--- config.mk ---
export PLATFORM = ihp-sg13g2
export DESIGN_NAME = bod_threshold_detector
export DESIGN_NICKNAME = d
export VERILOG_FILES = /design/src/rtl/bod_pkg.sv /design/src/rtl/bod_level_fsm.sv /design/src/rtl/bod_threshold_detector.sv
export SDC_FILE = /design/constraint.sdc
export NUM_CORES = 1
export LEC_CHECK = 0
export BUFFER_PORTS_ARGS = -buffer_cell sg13g2_buf_2
export CORE_UTILIZATION = 55
export DETAILED_ROUTE_END_ITERATION = 10
export HOLD_SLACK_MARGIN = 0.03
export MAX_ROUTING_LAYER = Metal4
export PLACE_DENSITY = 0.75
export SLEW_MARGIN = 0
export SYNTH_ARGS = -nofsm -noshare
export SYNTH_HDL_FRONTEND = slang
export SYNTH_HIERARCHICAL = 1
export SYNTH_SLANG_ARGS = --single-unit
--- constraint.sdc ---
create_clock -name clk -period 4.12 [get_ports clk]
set_input_delay 0.824 -clock clk [delete_from_list [all_inputs] [get_ports clk]]
set_output_delay 0.824 -clock clk [all_outputs]
set_load 0.01 [all_outputs]
--- src/rtl/bod_pkg.sv ---
// ---------------------------------------------------------------------------
// bod_pkg
// Shared definitions for the brownout threshold detector: the per-channel
// level FSM state encoding, the debounce counter width, and a helper that
// decodes which states present an asserted flag.
// ---------------------------------------------------------------------------
package bod_pkg;

  // Debounce counter width; large enough for a debounce count of 255.
  localparam int BOD_CNT_W = 8;

  typedef enum logic [1:0] {
    CLEAR,
    PEND_SET,
    SET,
    PEND_CLR
  } bod_state_t;

  // The flag stays up while a release is still being debounced.
  function automatic logic is_flag_state(input bod_state_t s);
    return (s == SET) || (s == PEND_CLR);
  endfunction

endpackage

--- src/rtl/bod_level_fsm.sv ---
// ---------------------------------------------------------------------------
// bod_level_fsm
// One threshold channel of the brownout detector. Trips when the sample
// falls below 'th', releases when the sample climbs to 'th + hyst' or above,
// and requires DEBOUNCE consecutive valid samples in either direction before
// the flag changes. Samples between the two levels are neutral: they hold the
// state and discard any partial debounce count.
//
// Ports:
//   clk    - rising-edge clock
//   rst    - synchronous active-high reset
//   valid  - sample strobe; state advances only when high
//   sample - unsigned supply sample
//   th     - trip threshold (trip when sample < th)
//   hyst   - hysteresis added to th to form the release level
//   flag   - registered channel flag (high in SET and PEND_CLR)
// ---------------------------------------------------------------------------
module bod_level_fsm #(
  parameter int DATA_W   = 20,
  parameter int DEBOUNCE = 4
) (
  input  logic              clk,
  input  logic              rst,
  input  logic              valid,
  input  logic [DATA_W-1:0] sample,
  input  logic [DATA_W-1:0] th,
  input  logic [DATA_W-1:0] hyst,
  output logic              flag
);

  import bod_pkg::*;

  localparam logic [BOD_CNT_W-1:0] DEB_C = BOD_CNT_W'(DEBOUNCE);

  bod_state_t           state_q, state_d;
  logic [BOD_CNT_W-1:0] cnt_q, cnt_d;
  logic                 flag_q, flag_d;

  logic                 trip;
  logic                 release_hit;
  logic [DATA_W:0]      release_level;
  logic [BOD_CNT_W-1:0] cnt_inc;

  // Release level is formed one bit wider so a sum past the sample range
  // makes release unreachable instead of wrapping to a small value.
  always_comb begin
    release_level = {1'b0, th} + {1'b0, hyst};
    trip          = (sample < th);
    release_hit   = ({1'b0, sample} >= release_level);
    cnt_inc       = cnt_q + 1'b1;
  end

  // Next-state logic; the flag is registered from the next state so it
  // changes on the same edge that consumes the decisive sample.
  always_comb begin
    state_d = state_q;
    cnt_d   = cnt_q;
    if (valid) begin
      unique case (state_q)
        CLEAR: begin
          if (trip) begin
            if (DEB_C == 1) begin
              state_d = SET;
              cnt_d   = '0;
            end else begin
              state_d = PEND_SET;
              cnt_d   = BOD_CNT_W'(1);
            end
          end
        end
        PEND_SET: begin
          if (trip) begin
            if (cnt_inc == DEB_C) begin
              state_d = SET;
              cnt_d   = '0;
            end else begin
              cnt_d = cnt_inc;
            end
          end else begin
            state_d = CLEAR;
            cnt_d   = '0;
          end
        end
        SET: begin
          if (release_hit) begin
            if (DEB_C == 1) begin
              state_d = CLEAR;
              cnt_d   = '0;
            end else begin
              state_d = PEND_CLR;
              cnt_d   = BOD_CNT_W'(1);
            end
          end
        end
        PEND_CLR: begin
          if (release_hit) begin
            if (cnt_inc == DEB_C) begin
              state_d = CLEAR;
              cnt_d   = '0;
            end else begin
              cnt_d = cnt_inc;
            end
          end else begin
            state_d = SET;
            cnt_d   = '0;
          end
        end
        default: begin
          state_d = CLEAR;
          cnt_d   = '0;
        end
      endcase
    end
    flag_d = is_flag_state(state_d);
  end

  always_ff @(posedge clk) begin
    if (rst) begin
      state_q <= CLEAR;
      cnt_q   <= '0;
      flag_q  <= 1'b0;
    end else begin
      state_q <= state_d;
      cnt_q   <= cnt_d;
      flag_q  <= flag_d;
    end
  end

  assign flag = flag_q;

endmodule

--- src/rtl/bod_threshold_detector.sv ---
// ---------------------------------------------------------------------------
// bod_threshold_detector
// Brownout detection front end. Runs a warning and a critical level channel
// over each ADC sample and forwards a registered copy of the sample, with a
// matching strobe, to the downstream rate-of-fall stage.
//
// Ports:
//   clk, rst      - clock and synchronous active-high reset
//   adc_valid     - one-cycle strobe qualifying adc_in
//   adc_in        - unsigned supply sample
//   warn_th       - warning trip threshold
//   crit_th       - critical trip threshold
//   hyst          - release hysteresis for both channels
//   BOD_out1      - warning flag (also set whenever critical is set)
//   BOD_out2      - critical flag
//   adc_out       - last valid sample, held between strobes
//   sample_strobe - adc_valid delayed one cycle, aligned with outputs
// ---------------------------------------------------------------------------
module bod_threshold_detector #(
  parameter int DATA_W   = 20,
  parameter int DEBOUNCE = 4
) (
  input  logic              clk,
  input  logic              rst,
  input  logic              adc_valid,
  input  logic [DATA_W-1:0] adc_in,
  input  logic [DATA_W-1:0] warn_th,
  input  logic [DATA_W-1:0] crit_th,
  input  logic [DATA_W-1:0] hyst,
  output logic              BOD_out1,
  output logic              BOD_out2,
  output logic [DATA_W-1:0] adc_out,
  output logic              sample_strobe
);

  import bod_pkg::*;

  logic              warn_flag;
  logic              crit_flag;
  logic [DATA_W-1:0] adc_out_q, adc_out_d;
  logic              strobe_q, strobe_d;

  bod_level_fsm #(
    .DATA_W  (DATA_W),
    .DEBOUNCE(DEBOUNCE)
  ) u_warn (
    .clk   (clk),
    .rst   (rst),
    .valid (adc_valid),
    .sample(adc_in),
    .th    (warn_th),
    .hyst  (hyst),
    .flag  (warn_flag)
  );

  bod_level_fsm #(
    .DATA_W  (DATA_W),
    .DEBOUNCE(DEBOUNCE)
  ) u_crit (
    .clk   (clk),
    .rst   (rst),
    .valid (adc_valid),
    .sample(adc_in),
    .th    (crit_th),
    .hyst  (hyst),
    .flag  (crit_flag)
  );

  // Sample forwarding: capture on every strobe, hold otherwise.
  always_comb begin
    adc_out_d = adc_out_q;
    strobe_d  = adc_valid;
    if (adc_valid) begin
      adc_out_d = adc_in;
    end
  end

  always_ff @(posedge clk) begin
    if (rst) begin
      adc_out_q <= '0;
      strobe_q  <= 1'b0;
    end else begin
      adc_out_q <= adc_out_d;
      strobe_q  <= strobe_d;
    end
  end

  // Critical must always imply warning, even if crit_th is set above warn_th.
  assign BOD_out1      = warn_flag | crit_flag;
  assign BOD_out2      = crit_flag;
  assign adc_out       = adc_out_q;
  assign sample_strobe = strobe_q;

endmodule

---- Word-level counts from Yosys, hierarchy flattened ----
Index checks and enable logic that the tools add are counted.
operators by class
  reductions and logical operators ........ 6
  shift-type cells ........................ 0
  magnitude comparators ................... 4
  multiplexer cells ....................... 28
  bitwise gates (word level) .............. 1
  div/mod/pow operators ................... 0
  equal/unequal tests ..................... 16
  add/subtract/negate cells ............... 4
  $mul .................................... 0
operators with widths
  cell                                           number
  2-to-1 mux 8 bit                               10
  one-hot mux 8 bit (4 select lines)             2
  adder 20 x 20 -> 21 bit                        2
  >= comparator 20 x 21 -> 1 bit                 2
  < comparator 20 bit                            2
  2-to-1 mux 2 bit                               14
  adder 8 x 1 -> 8 bit, second input constant    2
  == test 2 bit, second input constant           8
  == test 8 x 3 -> 1 bit, second input constant  2
  one-hot mux 2 bit (4 select lines)             2
  != test 2 x 1 -> 1 bit, second input constant  4
  AND reduction 3 bit                            2
  == test 2 x 1 -> 1 bit, second input constant  2
  zero test 2 bit                                2
  logical OR 1 bit                               2
  bitwise OR 1 bit                               1
storage, ports and cells
  register bits after elaboration ......... 43
  ROM bits ................................ 0
  latch bits .............................. 0
  logic and storage cells ................. 67
  bits in writable memories ............... 0
  memories kept ........................... 0

---- Longest topological paths before layout ----
Gate-level depths: netlist of the first run.
  depth after elaboration ................. 8
  depth in mapped cells ................... 19
  mapped depth without buffers ............ 15

---- Hierarchy ----
Netlist of the first run, hierarchy kept.
modules (own cells, without submodules)
  module                  cells each  times used  area each (um2)  seq. area each (um2)
  bod_level_fsm           522         2           5682.2           489.9
  bod_threshold_detector  90          1           1760.0           1028.8

---- Least setup slack after synthesis of the first run ----
OpenSTA, ideal clock, no wires.
  path type ............................... input-to-reg
  start ................................... input port crit_th[13]
  end ..................................... register u_crit.cnt_q[0]
  data arrival time ....................... 2.984 ns
  setup slack ............................. 1.016 ns
  library setup time ...................... 0.119 ns
  stages on the path ...................... 17
  cells stage by stage .................... buf_2 xnor2_1 nor4_1 nand3b_1 or4_1 nand4_1 a21o_2 nand3_1 a221oi_1 xnor2_1 o21ai_1 a221oi_1 o21ai_1 and2_2 buf_8 o21ai_1 nor2b_1
between the ends
  word-level cells in the longest chain between the ends .. 4
  elaborated cells on any way between the ends .. 9
RTL lines
  element                                                                    RTL line                      source
  from (decl)                                                                bod_threshold_detector.sv:28  input logic [DATA_W-1:0] crit_th,
  adder 20 x 20 -> 21 bit                                                    bod_level_fsm.sv:47           release_level = {1'b0, th} + {1'b0, hyst};
  >= comparator 20 x 21 -> 1 bit                                             bod_level_fsm.sv:49           release_hit = ({1'b0, sample} >= release_level);
  2-to-1 mux 8 bit or != test 2 x 1 -> 1 bit (tied branches)                 -
  one-hot mux 8 bit (4 select lines) or AND reduction 3 bit (tied branches)  -
  to (signal assigned)                                                       bod_level_fsm.sv:124          cnt_q <= cnt_d;
  to (decl)                                                                  bod_level_fsm.sv:36           logic [BOD_CNT_W-1:0] cnt_q, cnt_d;
Several ways; a longest one is shown, not always the timed one.
A chain may end at the register's enable or synchronous reset.

---- Final worst setup path of the first run ----
  start ................................... input port hyst[7]
  end ..................................... register u_crit.state_q[0]
between the ends
  word-level cells in the longest chain between the ends .. 5
  elaborated cells on any way between the ends .. 6
RTL lines
  element                               RTL line                                  source
  from (decl)                           bod_threshold_detector.sv:29              input logic [DATA_W-1:0] hyst,
  adder 20 x 20 -> 21 bit *             bod_level_fsm.sv:47
  >= comparator 20 x 21 -> 1 bit *      bod_level_fsm.sv:49
  2-to-1 mux 2 bit (on tied branches)   bod_level_fsm.sv:96, bod_level_fsm.sv:85
  one-hot mux 2 bit (4 select lines) *  bod_level_fsm.sv:59                       unique case (state_q)
  2-to-1 mux 2 bit *                    bod_level_fsm.sv:58                       if (valid) begin
  to (signal assigned)                  bod_level_fsm.sv:123                      state_q <= state_d;
  to (decl)                             bod_level_fsm.sv:35                       bod_state_t state_q, state_d;
Mark *: on every way between the ends. The rest lies on a longest branch, timed or not.

==> implementation parameters, run 1 <==
Parameter                              Value

GRT
  Combined global-route utilization of all metal layers ... 14.9%
  Overflow after GRT ... 0
  Number of antenna violations at the first check in global routing ... 0
  Wire length of the first global-routing pass ... 46900 um
  Number of global-route vias before repair ... 7978
  Largest net degree at the start of global routing ... 9

Clocking
  Clock sink count ... 41
  Clock transition time at the flip-flop clock pins of the worst setup and hold paths ... 40 ps
  TritonCTS Buffers ... 9
  Number of setup buffers added after CTS ... 0
  TritonCTS clock tree ... built
  PostCTS Resize Cnt ... 0
  Hold bufs inserted after CTS ... 0
  CTS Root Buffer Type ... sg13g2_buf_8
  CTS H-tree depth ... 3
  Clock latency on the worst-skew pair ... 190 ps
  Clock tree buffer depth ... 2

Logic synthesis
  Yosys warning count ... 5
  Cell count after synthesis ... 1134
  Sequential area share after synthesis ... 15.3%
  Post-synthesis cell type count ... 39
  Avg Inst Size Synth ... 11.6 um^2
  Fraction of synthesized cell area taken by the top area cell type ... 15.3%
  Cell type with the largest total area after synthesis ... sg13g2_dfrbpq_1
  Post-synth top flop ... sg13g2_dfrbpq_1
  Top post-synthesis cells by area ... sg13g2_dfrbpq_1 15%, sg13g2_o21ai_1 6.1%, sg13g2_a21oi_1 5.9%
  Number of register bits inferred by synthesis ... 41
  Most instantiated library cell after synthesis ... sg13g2_nand2_1
  Netlist area before placement ... 13100 um^2
  Top cells by count, synth ... 104 x sg13g2_nand2_1, 88 x sg13g2_o21ai_1, 85 x sg13g2_a21oi_1, 82 x sg13g2_nor2_1

Finish
  Number of nets at the end of the flow ... 1352
  Post-Route Utilization ... 60.0%
  Ant. Diodes ... 0
  Share of final-layout standard cells stronger than drive strength 1 ... 12.6%
  Filler-free cell count of the finished design ... 1274
  Layout-stage area growth over the synthesis result ... 6.51%

Setup path
  Arrival time at the worst endpoint ... 3760 ps
  Crit Reg-Reg Startpoint ... u_warn/cnt_q[2]$_SDFFE_PP0P_
  Worst-path fanout max ... 8
  Startpoint type of the worst setup path ... primary input
  R2r endpoint ... u_warn/flag$_SDFF_PP0_
  Required time of the critical path ... 4190 ps
  Reg2Reg Setup Slack ... 2290 ps
  Number of cells on the worst reg-to-reg path ... 10
  Crit. End Element ... register
  Type of the setup path with the least slack ... in2reg

Place
  Dpl hpwl ... 23900 um
  RD Place Congestion ... 0.667
  Cell total after placement ... 1258
  Number of port buffers ... 105

Drt
  Routed length per placed instance ... 22.7 um
  Average vias per placed instance ... 6.47
  Iter 0 DRT Violations ... 569
  Length of routed Metal4 wiring ... 1180 um
  Final antenna-violating net count ... 0
  Final routed wirelength across all metal layers ... 29000 um
  Detailed-routing wirelength on Metal2 ... 14400 um
  DRC viols ... 0
  Metal3 wire length ... 13400 um
  Total iterations of the first detailed-routing run ... 5
  Total vias in the final route ... 8246

Worst hold path
  Worst hold path startpoint ... adc_out[17]$_SDFFE_PP0P_
  Worst hold path cell count ... 2
  End point of the most critical hold path ... adc_out[17]$_SDFFE_PP0P_
  HP Class ... reg2reg

Power and ir drop
  Switching part of the total ... 32.8%
  Standby leakage power ... 627 nW
  Fraction of power consumed by combinational cells ... 39.4%
  PD cells ... 100 nW/um^2
  Clock network power share ... 20.5%
  Cell Int Power ... 0.941 mW
  Seq pwr share ... 40.1%
  P_sw ... 0.460 mW
  IR drop worst, VDD ... 0.00175 V
  Overall power after layout ... 1.40 mW

Floorplanning
  Die H ... 189 um
  Top-level I/O count ... 106
  Starting density of the core ... 56.3%
  Number of placement rows ... 40
  Number of well taps ... 0
  Floorplan Core Area ... 23300 um^2
  Die area ... 35900 um^2
  Die W ... 189 um

STA
  Hold Violations, Final ... 0
  Post-route setup TNS ... 0 ps
  Final hold slack ... 303 ps
  Share of the cycle needed by the critical path after routing ... 89.6%
  Max-slew violations ... 0
  Maximum achievable frequency ... 271 MHz
  Relative slew margins ... 82.6%
  Setup repair after global routing missed its margin ... false
  Worst clock skew ... 7.17 ps
  Shortest clock period the worst path allows after layout ... 3690 ps
  Max-fanout violation count ... 0
  Worst-margin pin slew ... 435 ps
  Finish-stage setup viols ... 0

Job
  Reported max-cap violation count ... 0

Status
  Outcome ... finished, final reports clean
## worst max-delay path by stage
stage,startpoint,to,cells past startpoint
finish,hyst[7],u_crit/state_q[0]$_SDFF_PP0_,18
global route,hyst[6],u_warn/cnt_q[0]$_SDFFE_PP0P_,18
CTS,hyst[7],u_crit/state_q[0]$_SDFF_PP0_,18
detailed placement,hyst[7],u_crit/state_q[0]$_SDFF_PP0_,18
global placement,warn_th[7],u_warn/cnt_q[0]$_SDFFE_PP0P_,18
floorplan,crit_th[13],u_crit/cnt_q[0]$_SDFFE_PP0P_,17
## sequential cells by signal (all words and copies together) (netlist names)
signal	cells
sample_strobe	1
u_crit/state_q	1
u_warn/flag	1
u_warn/state_q	1
u_warn/cnt_q	8
u_crit/flag	1
u_crit/cnt_q	8
adc_out	20
## logic make-up (layout without fill, tap and decap cells)
family          count (synthesis)  after routing  synth area share, %
buf+inv                       160            262                 11.5
flops                          41             41                 15.3
xor+xnor                       74             74                 8.18
simple gates                  552            552                 39.4
other cells                     3             41                0.166
mux                             6              6                0.829
compound gates                298            298                 24.6
## layout by cell type (no fill, tap or decap), types with 8 or more instances in the layout
master | synthesis | final
sg13g2_nand2_1 | 104 | 104
sg13g2_a22oi_1 | 26 | 26
sg13g2_and2_1 | 14 | 14
sg13g2_a221oi_1 | 46 | 46
sg13g2_or2_1 | 23 | 23
sg13g2_a21oi_1 | 85 | 85
sg13g2_nand3_1 | 78 | 78
sg13g2_nor4_1 | 28 | 28
sg13g2_nor3_1 | 28 | 28
sg13g2_nor2_1 | 82 | 82
sg13g2_xor2_1 | 22 | 22
sg13g2_or2_2 | 8 | 8
sg13g2_or3_1 | 10 | 10
sg13g2_o21ai_1 | 88 | 88
sg13g2_tiehi | 3 | 41
sg13g2_buf_2 | 22 | 105
sg13g2_nand2b_1 | 44 | 44
sg13g2_a21o_1 | 30 | 30
sg13g2_or4_1 | 10 | 10
sg13g2_xnor2_1 | 52 | 52
sg13g2_nand4_1 | 26 | 26
sg13g2_buf_1 | 32 | 63
sg13g2_and4_1 | 10 | 10
sg13g2_buf_8 | 20 | 9
sg13g2_dfrbpq_1 | 41 | 41
sg13g2_and3_1 | 12 | 12
sg13g2_inv_1 | 78 | 85
sg13g2_a21oi_2 | 21 | 21
sg13g2_nor2b_1 | 31 | 31
sg13g2_nand3b_1 | 28 | 28
## through the flow
step / setup WS (ps) / area [um^2]
4_1_cts: 546 / 14000
3_3_place_gp: 455 / 13700
6_report: 429 / 14000
2_1_floorplan: 1020 / 13400
5_1_grt: 198 / 14000
3_5_place_dp: 340 / 13700
## layer usage
metal | part of all wire [%] | vias to the layer above | track usage [%]
Metal1 | - | 4269 | -
Metal2 | 50 | 3723 | 26.5
Metal3 | 46 | 254 | 17.4
Metal4 | 4.1 | 0 | 0.211
Metal5 | 0 | - | -
## power groups by stage
| stage | clock (mW) | combinational [mW] | sequential, mW |
|---|---|---|---|
| 2_1_floorplan | 0 | 0.423 | 0.568 |
| 3_3_place_gp | 0 | 0.536 | 0.567 |
| 3_5_place_dp | 0 | 0.540 | 0.567 |
| 4_1_cts | 0.297 | 0.543 | 0.562 |
| 5_1_grt | 0.315 | 0.611 | 0.563 |
| 6_report | 0.287 | 0.552 | 0.562 |
## layout make-up
| type | count | area (um^2) |
|---|---|---|
| Clock buffer | 9 | 212 |
| Clock inverter | 7 | 38.1 |
| Tie cell | 41 | 298 |
| Timing Repair Buffer | 168 | 1410 |
| Fill cell | 1373 | 9320 |
| Multi-Input combinational cell | 930 | 9590 |
| Sequential cell | 41 | 2010 |
| Inverter | 78 | 425 |
## worst max-delay path, stage by stage
cell and delay (ps):
sg13g2_buf_2 100, sg13g2_buf_1 150, sg13g2_nor2_1 200, sg13g2_or2_1 120
sg13g2_a221oi_1 70, sg13g2_nand2b_1 250, sg13g2_a221oi_1 400, sg13g2_a221oi_1 220
sg13g2_o21ai_1 130, sg13g2_nand4_1 190, sg13g2_nor4_1 300, sg13g2_nor4_2 110
sg13g2_a221oi_1 110, sg13g2_o21ai_1 120, sg13g2_and2_2 120, sg13g2_buf_1 130
sg13g2_nand3b_1 130, sg13g2_a21oi_1 80
(Power assumes the default switching activity.)
==> run 2, diff against run 1 <==
PLACE_DENSITY = 0.76   (was 0.75)
SYNTH_HIERARCHICAL = unset   (was 1)
clock period = 4.2 ns   (was 4.12 ns; I/O delays follow)
==> run 2 against run 1 <==
- total power decreased by 8.0%
- critical path depth decreased by 1
- die area decreased by 10%
- sequential share of layout area increased by 1.7 points
- global-route usage decreased by 0.91 points
- sequential power decreased by 2%
- wire length decreased by 15%
==> implementation parameters, run 2 <==
Parameter                              Value

STA
  Fin worst setup slack ... 512 ps (+82.6 ps)
  Setup repair after global routing missed its margin ... false
  Max-slew violations ... 0 (unchanged)
  Max-fanout violation count ... 0 (unchanged)
  Worst-margin pin slew ... 392 ps (-43.1 ps)
  Relative slew margins ... 84.4% (+1.7 points)
  Hold Violations, Final ... 0 (unchanged)
  Maximum achievable frequency ... 271 MHz
  Worst clock skew ... 1.33 ps (-5.84 ps)
  Post-route setup TNS ... 0 ps (unchanged)
  Shortest clock period the worst path allows after layout ... 3690 ps
  Share of the cycle needed by the critical path after routing ... 87.8%
  Final hold slack ... 303 ps (-0.0820 ps)
  Finish-stage setup viols ... 0 (unchanged)

Setup path
  Slowest cell on the critical path ... sg13g2_a221oi_1
  Arrival time at the worst endpoint ... 3750 ps (about the same)
  Type of the setup path with the least slack ... in2reg
  Critical path, cell by cell ... buf_2 > a21o_1 > a221oi_1 > nor4_2 > o21ai_1 > a21oi_1 > o21ai_1 > xor2_1 > a21oi_1 > and2_1 > a221oi_1 > a221oi_1 > or3_1 > nand4_1 > o21ai_1 > a21oi_1 > a21o_1
  Crit. End Element ... register
  Required time of the critical path ... 4260 ps (+70 ps)
  Reg2Reg Setup Slack ... 2760 ps (+470 ps)
  Worst path max stage delay ... 320 ps (-80 ps)
  Worst-path fanout max ... 8 (unchanged)
  Startpoint type of the worst setup path ... primary input

GRT
  Largest net degree at the start of global routing ... 9 (unchanged)
  Number of antenna violations at the first check in global routing ... 0 (unchanged)
  Number of global-route vias before repair ... 7000 (-12%)
  Wire length of the first global-routing pass ... 39700 um (-15%)
  Overflow after GRT ... 0 (unchanged)
  Combined global-route utilization of all metal layers ... 14.0% (-0.91 points)

Floorplanning
  Die area ... 32100 um^2 (-10%)
  Top-level I/O count ... 106 (unchanged)
  Die W ... 179 um (-5.4%)
  Number of placement rows ... 37 (-7.5%)
  Die H ... 179 um (-5.4%)
  Number of well taps ... 0 (unchanged)
  Starting density of the core ... 56.8% (+0.50 points)
  Floorplan Core Area ... 20100 um^2 (-14%)

Clocking
  CTS Root Buffer Type ... sg13g2_buf_8
  CTS H-tree depth ... 3 (unchanged)
  TritonCTS Buffers ... 9 (unchanged)
  Hold bufs inserted after CTS ... 0 (unchanged)
  Clock tree buffer depth ... 2 (unchanged)
  Number of setup buffers added after CTS ... 0 (unchanged)
  PostCTS Resize Cnt ... 0 (unchanged)
  TritonCTS clock tree ... built
  Clock latency on the worst-skew pair ... 170 ps (-20 ps)
  Clock sink count ... 41 (unchanged)
  Clock transition time at the flip-flop clock pins of the worst setup and hold paths ... 30 ps (about the same)

Logic synthesis
  Sequential area share after synthesis ... 17.5% (+2.2 points)
  Post-synth top flop ... sg13g2_dfrbpq_1
  Post-synthesis cell type count ... 35 (-10%)
  Most instantiated library cell after synthesis ... sg13g2_nand2_1
  Cell count after synthesis ... 1022 (-9.9%)
  Top post-synthesis cells by area ... sg13g2_dfrbpq_1 18%, sg13g2_o21ai_1 7.4%, sg13g2_a21oi_1 7.3%
  Avg Inst Size Synth ... 11.2 um^2 (-3.2%)
  Top cells by count, synth ... 103 x sg13g2_nand2_1, 93 x sg13g2_o21ai_1, 92 x sg13g2_a21oi_1, 81 x sg13g2_nor2_1, 70 x sg13g2_buf_1
  Fraction of synthesized cell area taken by the top area cell type ... 17.5% (+2.2 points)
  Yosys warning count ... 1 (-4)
  Number of register bits inferred by synthesis ... 41 (unchanged)
  Netlist area before placement ... 11400 um^2 (-13%)
  Cell type with the largest total area after synthesis ... sg13g2_dfrbpq_1

Drt
  Average vias per placed instance ... 6.30 (-2.7%)
  Iter 0 DRT Violations ... 405 (-29%)
  Final antenna-violating net count ... 0 (unchanged)
  Routed length per placed instance ... 21.6 um (-5.0%)
  DRC viols ... 0 (unchanged)
  Metal3 wire length ... 11600 um (-13%)
  Detailed-routing wirelength on Metal2 ... 12600 um (-13%)
  Total iterations of the first detailed-routing run ... 4 (-1)
  Length of routed Metal4 wiring ... 550 um (-54%)
  Total vias in the final route ... 7186 (-13%)
  Final routed wirelength across all metal layers ... 24700 um (-15%)

Finish
  Number of nets at the end of the flow ... 1219 (-9.8%)
  Flip-flop count of the largest register after layout ... 20 (unchanged)
  Share of final-layout standard cells stronger than drive strength 1 ... 10.7% (-1.9 points)
  Ant. Diodes ... 0 (unchanged)
  Highest-count cells in the layout ignoring fill and taps ... 106 x sg13g2_buf_2, 103 x sg13g2_nand2_1, 93 x sg13g2_o21ai_1
  Summed area of non-filler cells in the final layout ... 12500 um^2 (-11%)
  Most common cell after layout, fill and taps aside ... sg13g2_buf_2
  Layout-stage area growth over the synthesis result ... 9.29%
  Filler-free cell count of the finished design ... 1141 (-10%)
  Post-Route Utilization ... 62.1% (+2.1 points)

Place
  Number of port buffers ... 105 (unchanged)
  RD Place Congestion ... 0.618 (-7.2%)
  Cell total after placement ... 1125 (-11%)
  Pre-CTS worst setup slack ... 385 ps (+45.4 ps)
  Dpl hpwl ... 20500 um (-14%)
  Post-DP Area ... 12300 um^2 (-11%)

Worst hold path
  HP Class ... reg2reg

Power and ir drop
  Overall power after layout ... 1.29 mW (-8.0%)
  IR drop worst, VDD ... 0.00317 V (+81%)
  Standby leakage power ... 514 nW (-18%)
  PD cells ... 103 nW/um^2 (+2.8%)

Job
  Reported max-cap violation count ... 0 (unchanged)

Status
  Outcome ... finished, final reports clean
-- run 2: cell count changes in the layout (fill, tap and decap cells not counted), moves of 8 or more --
cell / previous run / this run
sg13g2_nand3_1: 78 / 45
sg13g2_nor4_1: 28 / 19
sg13g2_nand3b_1: 28 / 13
sg13g2_and2_1: 14 / 36
sg13g2_buf_1: 63 / 50
sg13g2_or2_2: 8 / 0
sg13g2_inv_1: 85 / 58
sg13g2_nor2b_1: 31 / 13
sg13g2_a221oi_1: 46 / 35
sg13g2_a21oi_2: 21 / 3
-- run 2: logic make-up after synthesis --
kind of cell / share of synthesized area [%]
muxes: 0.317
other: 0.0634
xor gates and xnor gates: 8.12
and+or+nand+nor: 39.6
DFF: 17.5
AOI/OAI and AO/OA: 25.0
buffers and inverters: 9.43
-- run 2: worst max-delay path, delay by kind of cell --
kind	cells	cell delay (ps)
buffers and inverters	1	100
AND/OR/NAND/NOR	4	630
XOR/XNOR	1	140
AO/OA/AOI/OAI	11	2020
-- run 2: final cells by class --
type | instances | area, um^2
tie cells | 41 | 298
repair buffers | 156 | 1320
multi-input cells | 836 | 8350
clock buffers | 9 | 212
flip-flops and latches | 41 | 2010
clock inverters | 7 | 38.1
inverters | 51 | 278
fillers | 1213 | 7630
-- run 2: path summary, 6_finish.rpt --
kind,startpoint,end,depth (start not counted)
worst max-delay path,hyst[2],u_warn.cnt_q[2]$_SDFFE_PP0P_,17
worst min-delay path,adc_out[13]$_SDFFE_PP0P_,adc_out[13]$_SDFFE_PP0P_,2
worst max register to register,u_crit.flag$_SDFF_PP0_,u_crit.cnt_q[4]$_SDFFE_PP0P_,7
worst min register to register,adc_out[13]$_SDFFE_PP0P_,adc_out[13]$_SDFFE_PP0P_,2
-- run 2: report_power, final --
part           internal (mW)  switching [mW]
Combinational          0.187           0.281
Clock                  0.162           0.105
Sequential             0.546         0.00746
Total                  0.895           0.394
-- run 2: layer usage --
layer / vias to the layer above / global-route usage, % / part of all wire (%)
Metal5: - / - / 0
Metal1: 3790 / - / -
Metal2: 3258 / 23.9 / 51
Metal3: 138 / 17.2 / 47
Metal4: 0 / 0 / 2.2
==> run 3, diff against run 2 <==
PLACE_DENSITY = 0.75   (was 0.76)
SYNTH_HIERARCHICAL = 1   (was unset)
==> run 3 against run 2 <==
- first-iteration DRC count rose by 43%
- combinational power rose by 16%
- design area is 12% higher
- worst setup slack worse by 110 ps
- total power rose by 6.6%
- clock power is 4% higher
- wire length grew 21%
==> implementation parameters, run 3 (synthesis gave the netlist of run 1 again) <==
Parameter                              Value

Worst hold path
  HP Class ... reg2reg
  Worst hold path cell count ... 2 (unchanged)
  End point of the most critical hold path ... adc_out[17]$_SDFFE_PP0P_
  Worst hold path startpoint ... adc_out[17]$_SDFFE_PP0P_

STA
  Shortest clock period the worst path allows after layout ... 3800 ps (+108 ps)
  Max-fanout violation count ... 0 (unchanged)
  Worst-margin pin slew ... 449 ps (+56.3 ps)
  Maximum achievable frequency ... 263 MHz (-2.8%)
  Share of the cycle needed by the critical path after routing ... 90.4% (+2.6 points)
  Post-route setup TNS ... 0 ps (unchanged)
  Fin worst setup slack ... 404 ps (-108 ps)
  Relative slew margins ... 82.1% (-2.2 points)
  Finish-stage setup viols ... 0 (unchanged)
  Max-slew violations ... 0 (unchanged)
  Hold Violations, Final ... 0 (unchanged)
  Worst clock skew ... 6.06 ps (+4.73 ps)
  Setup repair after global routing missed its margin ... false

Finish
  Filler cells ... 1428 (+18%)
  Number of nets at the end of the flow ... 1355 (+11%)
  Most common cell after layout, fill and taps aside ... sg13g2_buf_2
  Ant. Diodes ... 0 (unchanged)
  Flip-flop count of the largest register after layout ... 20 (unchanged)
  Layout-stage area growth over the synthesis result ... 6.68%
  Filler-free cell count of the finished design ... 1277 (+12%)
  Highest-count cells in the layout ignoring fill and taps ... 105 x sg13g2_buf_2, 104 x sg13g2_nand2_1, 88 x sg13g2_o21ai_1
  Share of final-layout standard cells stronger than drive strength 1 ... 12.6% (+1.9 points)

Power and ir drop
  Overall power after layout ... 1.37 mW (+6.6%)
  IR drop worst, VDD ... 0.00224 V (-29%)
  Standby leakage power ... 619 nW (+20%)
  PD cells ... 98.2 nW/um^2 (-4.8%)

Setup path
  Critical path depth ... 18 (+1)
  R2r endpoint ... u_warn/flag$_SDFF_PP0_
  Critical Path Most Common Cell ... sg13g2_a221oi_1
  Worst-path fanout max ... 8 (unchanged)
  Reg2Reg Setup Slack ... 2200 ps (-560 ps)
  Worst path max stage delay ... 360 ps (+40 ps)
  Critical path, cell by cell ... buf_2 > buf_1 > nor2_1 > or2_1 > a221oi_1 > nand2b_1 > a221oi_1 > a221oi_1 > o21ai_1 > nand4_1 > nor4_1 > nor4_2 > a221oi_1 > o21ai_1 > and2_2 > buf_1 > a21oi_1 > a21o_1
  Slowest cell on the critical path ... sg13g2_a221oi_1
  Arrival time at the worst endpoint ... 3860 ps (+110 ps)
  Crit path buffers/inverters ... 3 (+2)
  Type of the setup path with the least slack ... in2reg
  Largest delay share family, worst path ... simple AND/OR/NAND/NOR gates
  Number of cells on the worst reg-to-reg path ... 10 (+3)
  Crit Reg-Reg Startpoint ... u_warn/cnt_q[2]$_SDFFE_PP0P_
  Required time of the critical path ... 4270 ps (about the same)
  Startpoint type of the worst setup path ... primary input
  Crit. End Element ... register

Clocking
  Clock latency on the worst-skew pair ... 180 ps (about the same)
  TritonCTS Buffers ... 9 (unchanged)
  CTS Root Buffer Type ... sg13g2_buf_8
  Clock sink count ... 41 (unchanged)
  PostCTS Resize Cnt ... 0 (unchanged)
  Hold bufs inserted after CTS ... 0 (unchanged)
  Clock tree buffer depth ... 2 (unchanged)
  CTS H-tree depth ... 3 (unchanged)
  TritonCTS clock tree ... built
  Clock transition time at the flip-flop clock pins of the worst setup and hold paths ... 30 ps (about the same)
  Number of setup buffers added after CTS ... 0 (unchanged)

Job
  Reported max-cap violation count ... 0 (unchanged)

Place
  RD Place Congestion ... 0.710 (+15%)
  Cell total after placement ... 1261 (+12%)
  Dpl hpwl ... 24500 um (+20%)
  Number of port buffers ... 105 (unchanged)
  Pre-CTS worst setup slack ... 239 ps (-147 ps)

Floorplanning
  Die H ... 189 um (+5.7%)
  Floorplan Core Area ... 23300 um^2 (+16%)
  Starting density of the core ... 56.3% (-0.50 points)
  Number of well taps ... 0 (unchanged)
  Die W ... 189 um (+5.7%)
  Number of placement rows ... 40 (+8.1%)
  Top-level I/O count ... 106 (unchanged)
  Die area ... 35900 um^2 (+12%)

Drt
  Total iterations of the first detailed-routing run ... 5 (+1)
  Iter 0 DRT Violations ... 580 (+43%)
  DRC viols ... 0 (unchanged)
  Final antenna-violating net count ... 0 (unchanged)
  Routed length per placed instance ... 23.3 um (+7.7%)
  Final routed wirelength across all metal layers ... 29700 um (+21%)
  Total vias in the final route ... 8422 (+17%)
  Average vias per placed instance ... 6.60 (+4.7%)

Status
  Outcome ... finished, final reports clean

GRT
  Number of global-route vias before repair ... 8040 (+15%)
  Number of antenna violations at the first check in global routing ... 0 (unchanged)
  Wire length of the first global-routing pass ... 48300 um (+22%)
  Combined global-route utilization of all metal layers ... 15.4% (+1.4 points)
  Largest net degree at the start of global routing ... 9 (unchanged)
  Overflow after GRT ... 0 (unchanged)
[run 3: cell count changes in the layout (fill, tap and decap cells not counted), sizes merged, moves of 9 or more]
cell and delta:
inv +27, nor4 +12, a221oi +11, nand3 +33, and2 -20, nand3b +15
nor2b +18, a21oi +11, or2 +9, buf +15
[run 3: worst max-delay path by stage]
stage	start	to	slack (ps)
6_report	hyst[7]	u_warn/cnt_q[3]$_SDFFE_PP0P_	400
3_3_place_gp	hyst[7]	u_warn/cnt_q[6]$_SDFFE_PP0P_	280
5_1_grt	hyst[7]	u_warn/cnt_q[3]$_SDFFE_PP0P_	50
3_5_place_dp	hyst[7]	u_warn/cnt_q[3]$_SDFFE_PP0P_	240
2_1_floorplan	crit_th[13]	u_crit/cnt_q[0]$_SDFFE_PP0P_	1080
4_1_cts	hyst[7]	u_warn/cnt_q[3]$_SDFFE_PP0P_	420
[run 3: routing by layer]
metal	GRT usage, %	vias up	routed length [um]	share of wire (%)
Metal5	-	-	0	0
Metal4	0.124	0	1220	4.1
Metal2	27.7	3891	14900	50
Metal3	17.6	253	13600	46
Metal1	-	4278	-	-
[run 3: cell type report]
type | count | area (um^2) | area share (%)
Clock inverter | 7 | 38.1 | 0.272
Multi-Input combinational cell | 930 | 9590 | 68.5
Sequential cell | 41 | 2010 | 14.3
Inverter | 78 | 425 | 3.03
Tie cell | 41 | 298 | 2.13
Timing Repair Buffer | 171 | 1430 | 10.2
Clock buffer | 9 | 212 | 1.52
[run 3: tightest hold or removal path, cell delays in order, from the launching register on]
cell	delay [ps]
sg13g2_dfrbpq_1	170
sg13g2_nand2b_1	40
sg13g2_a21oi_1	50
[run 3: stage by stage]
step	utilization (%)	hold WS [ps]	area, um^2
after floorplan	-	292	13400
after global placement	59.0	295	13800
after detailed placement	59.0	296	13800
after CTS	60.1	305	14000
after global routing	60.1	317	14000
final	60.1	301	14000
[run 3: where the power goes]
group / internal (mW) / switching, mW / total, mW
registers: 0.545 / 0.00640 / 0.552
clock network: 0.162 / 0.115 / 0.278
logic: 0.216 / 0.329 / 0.545
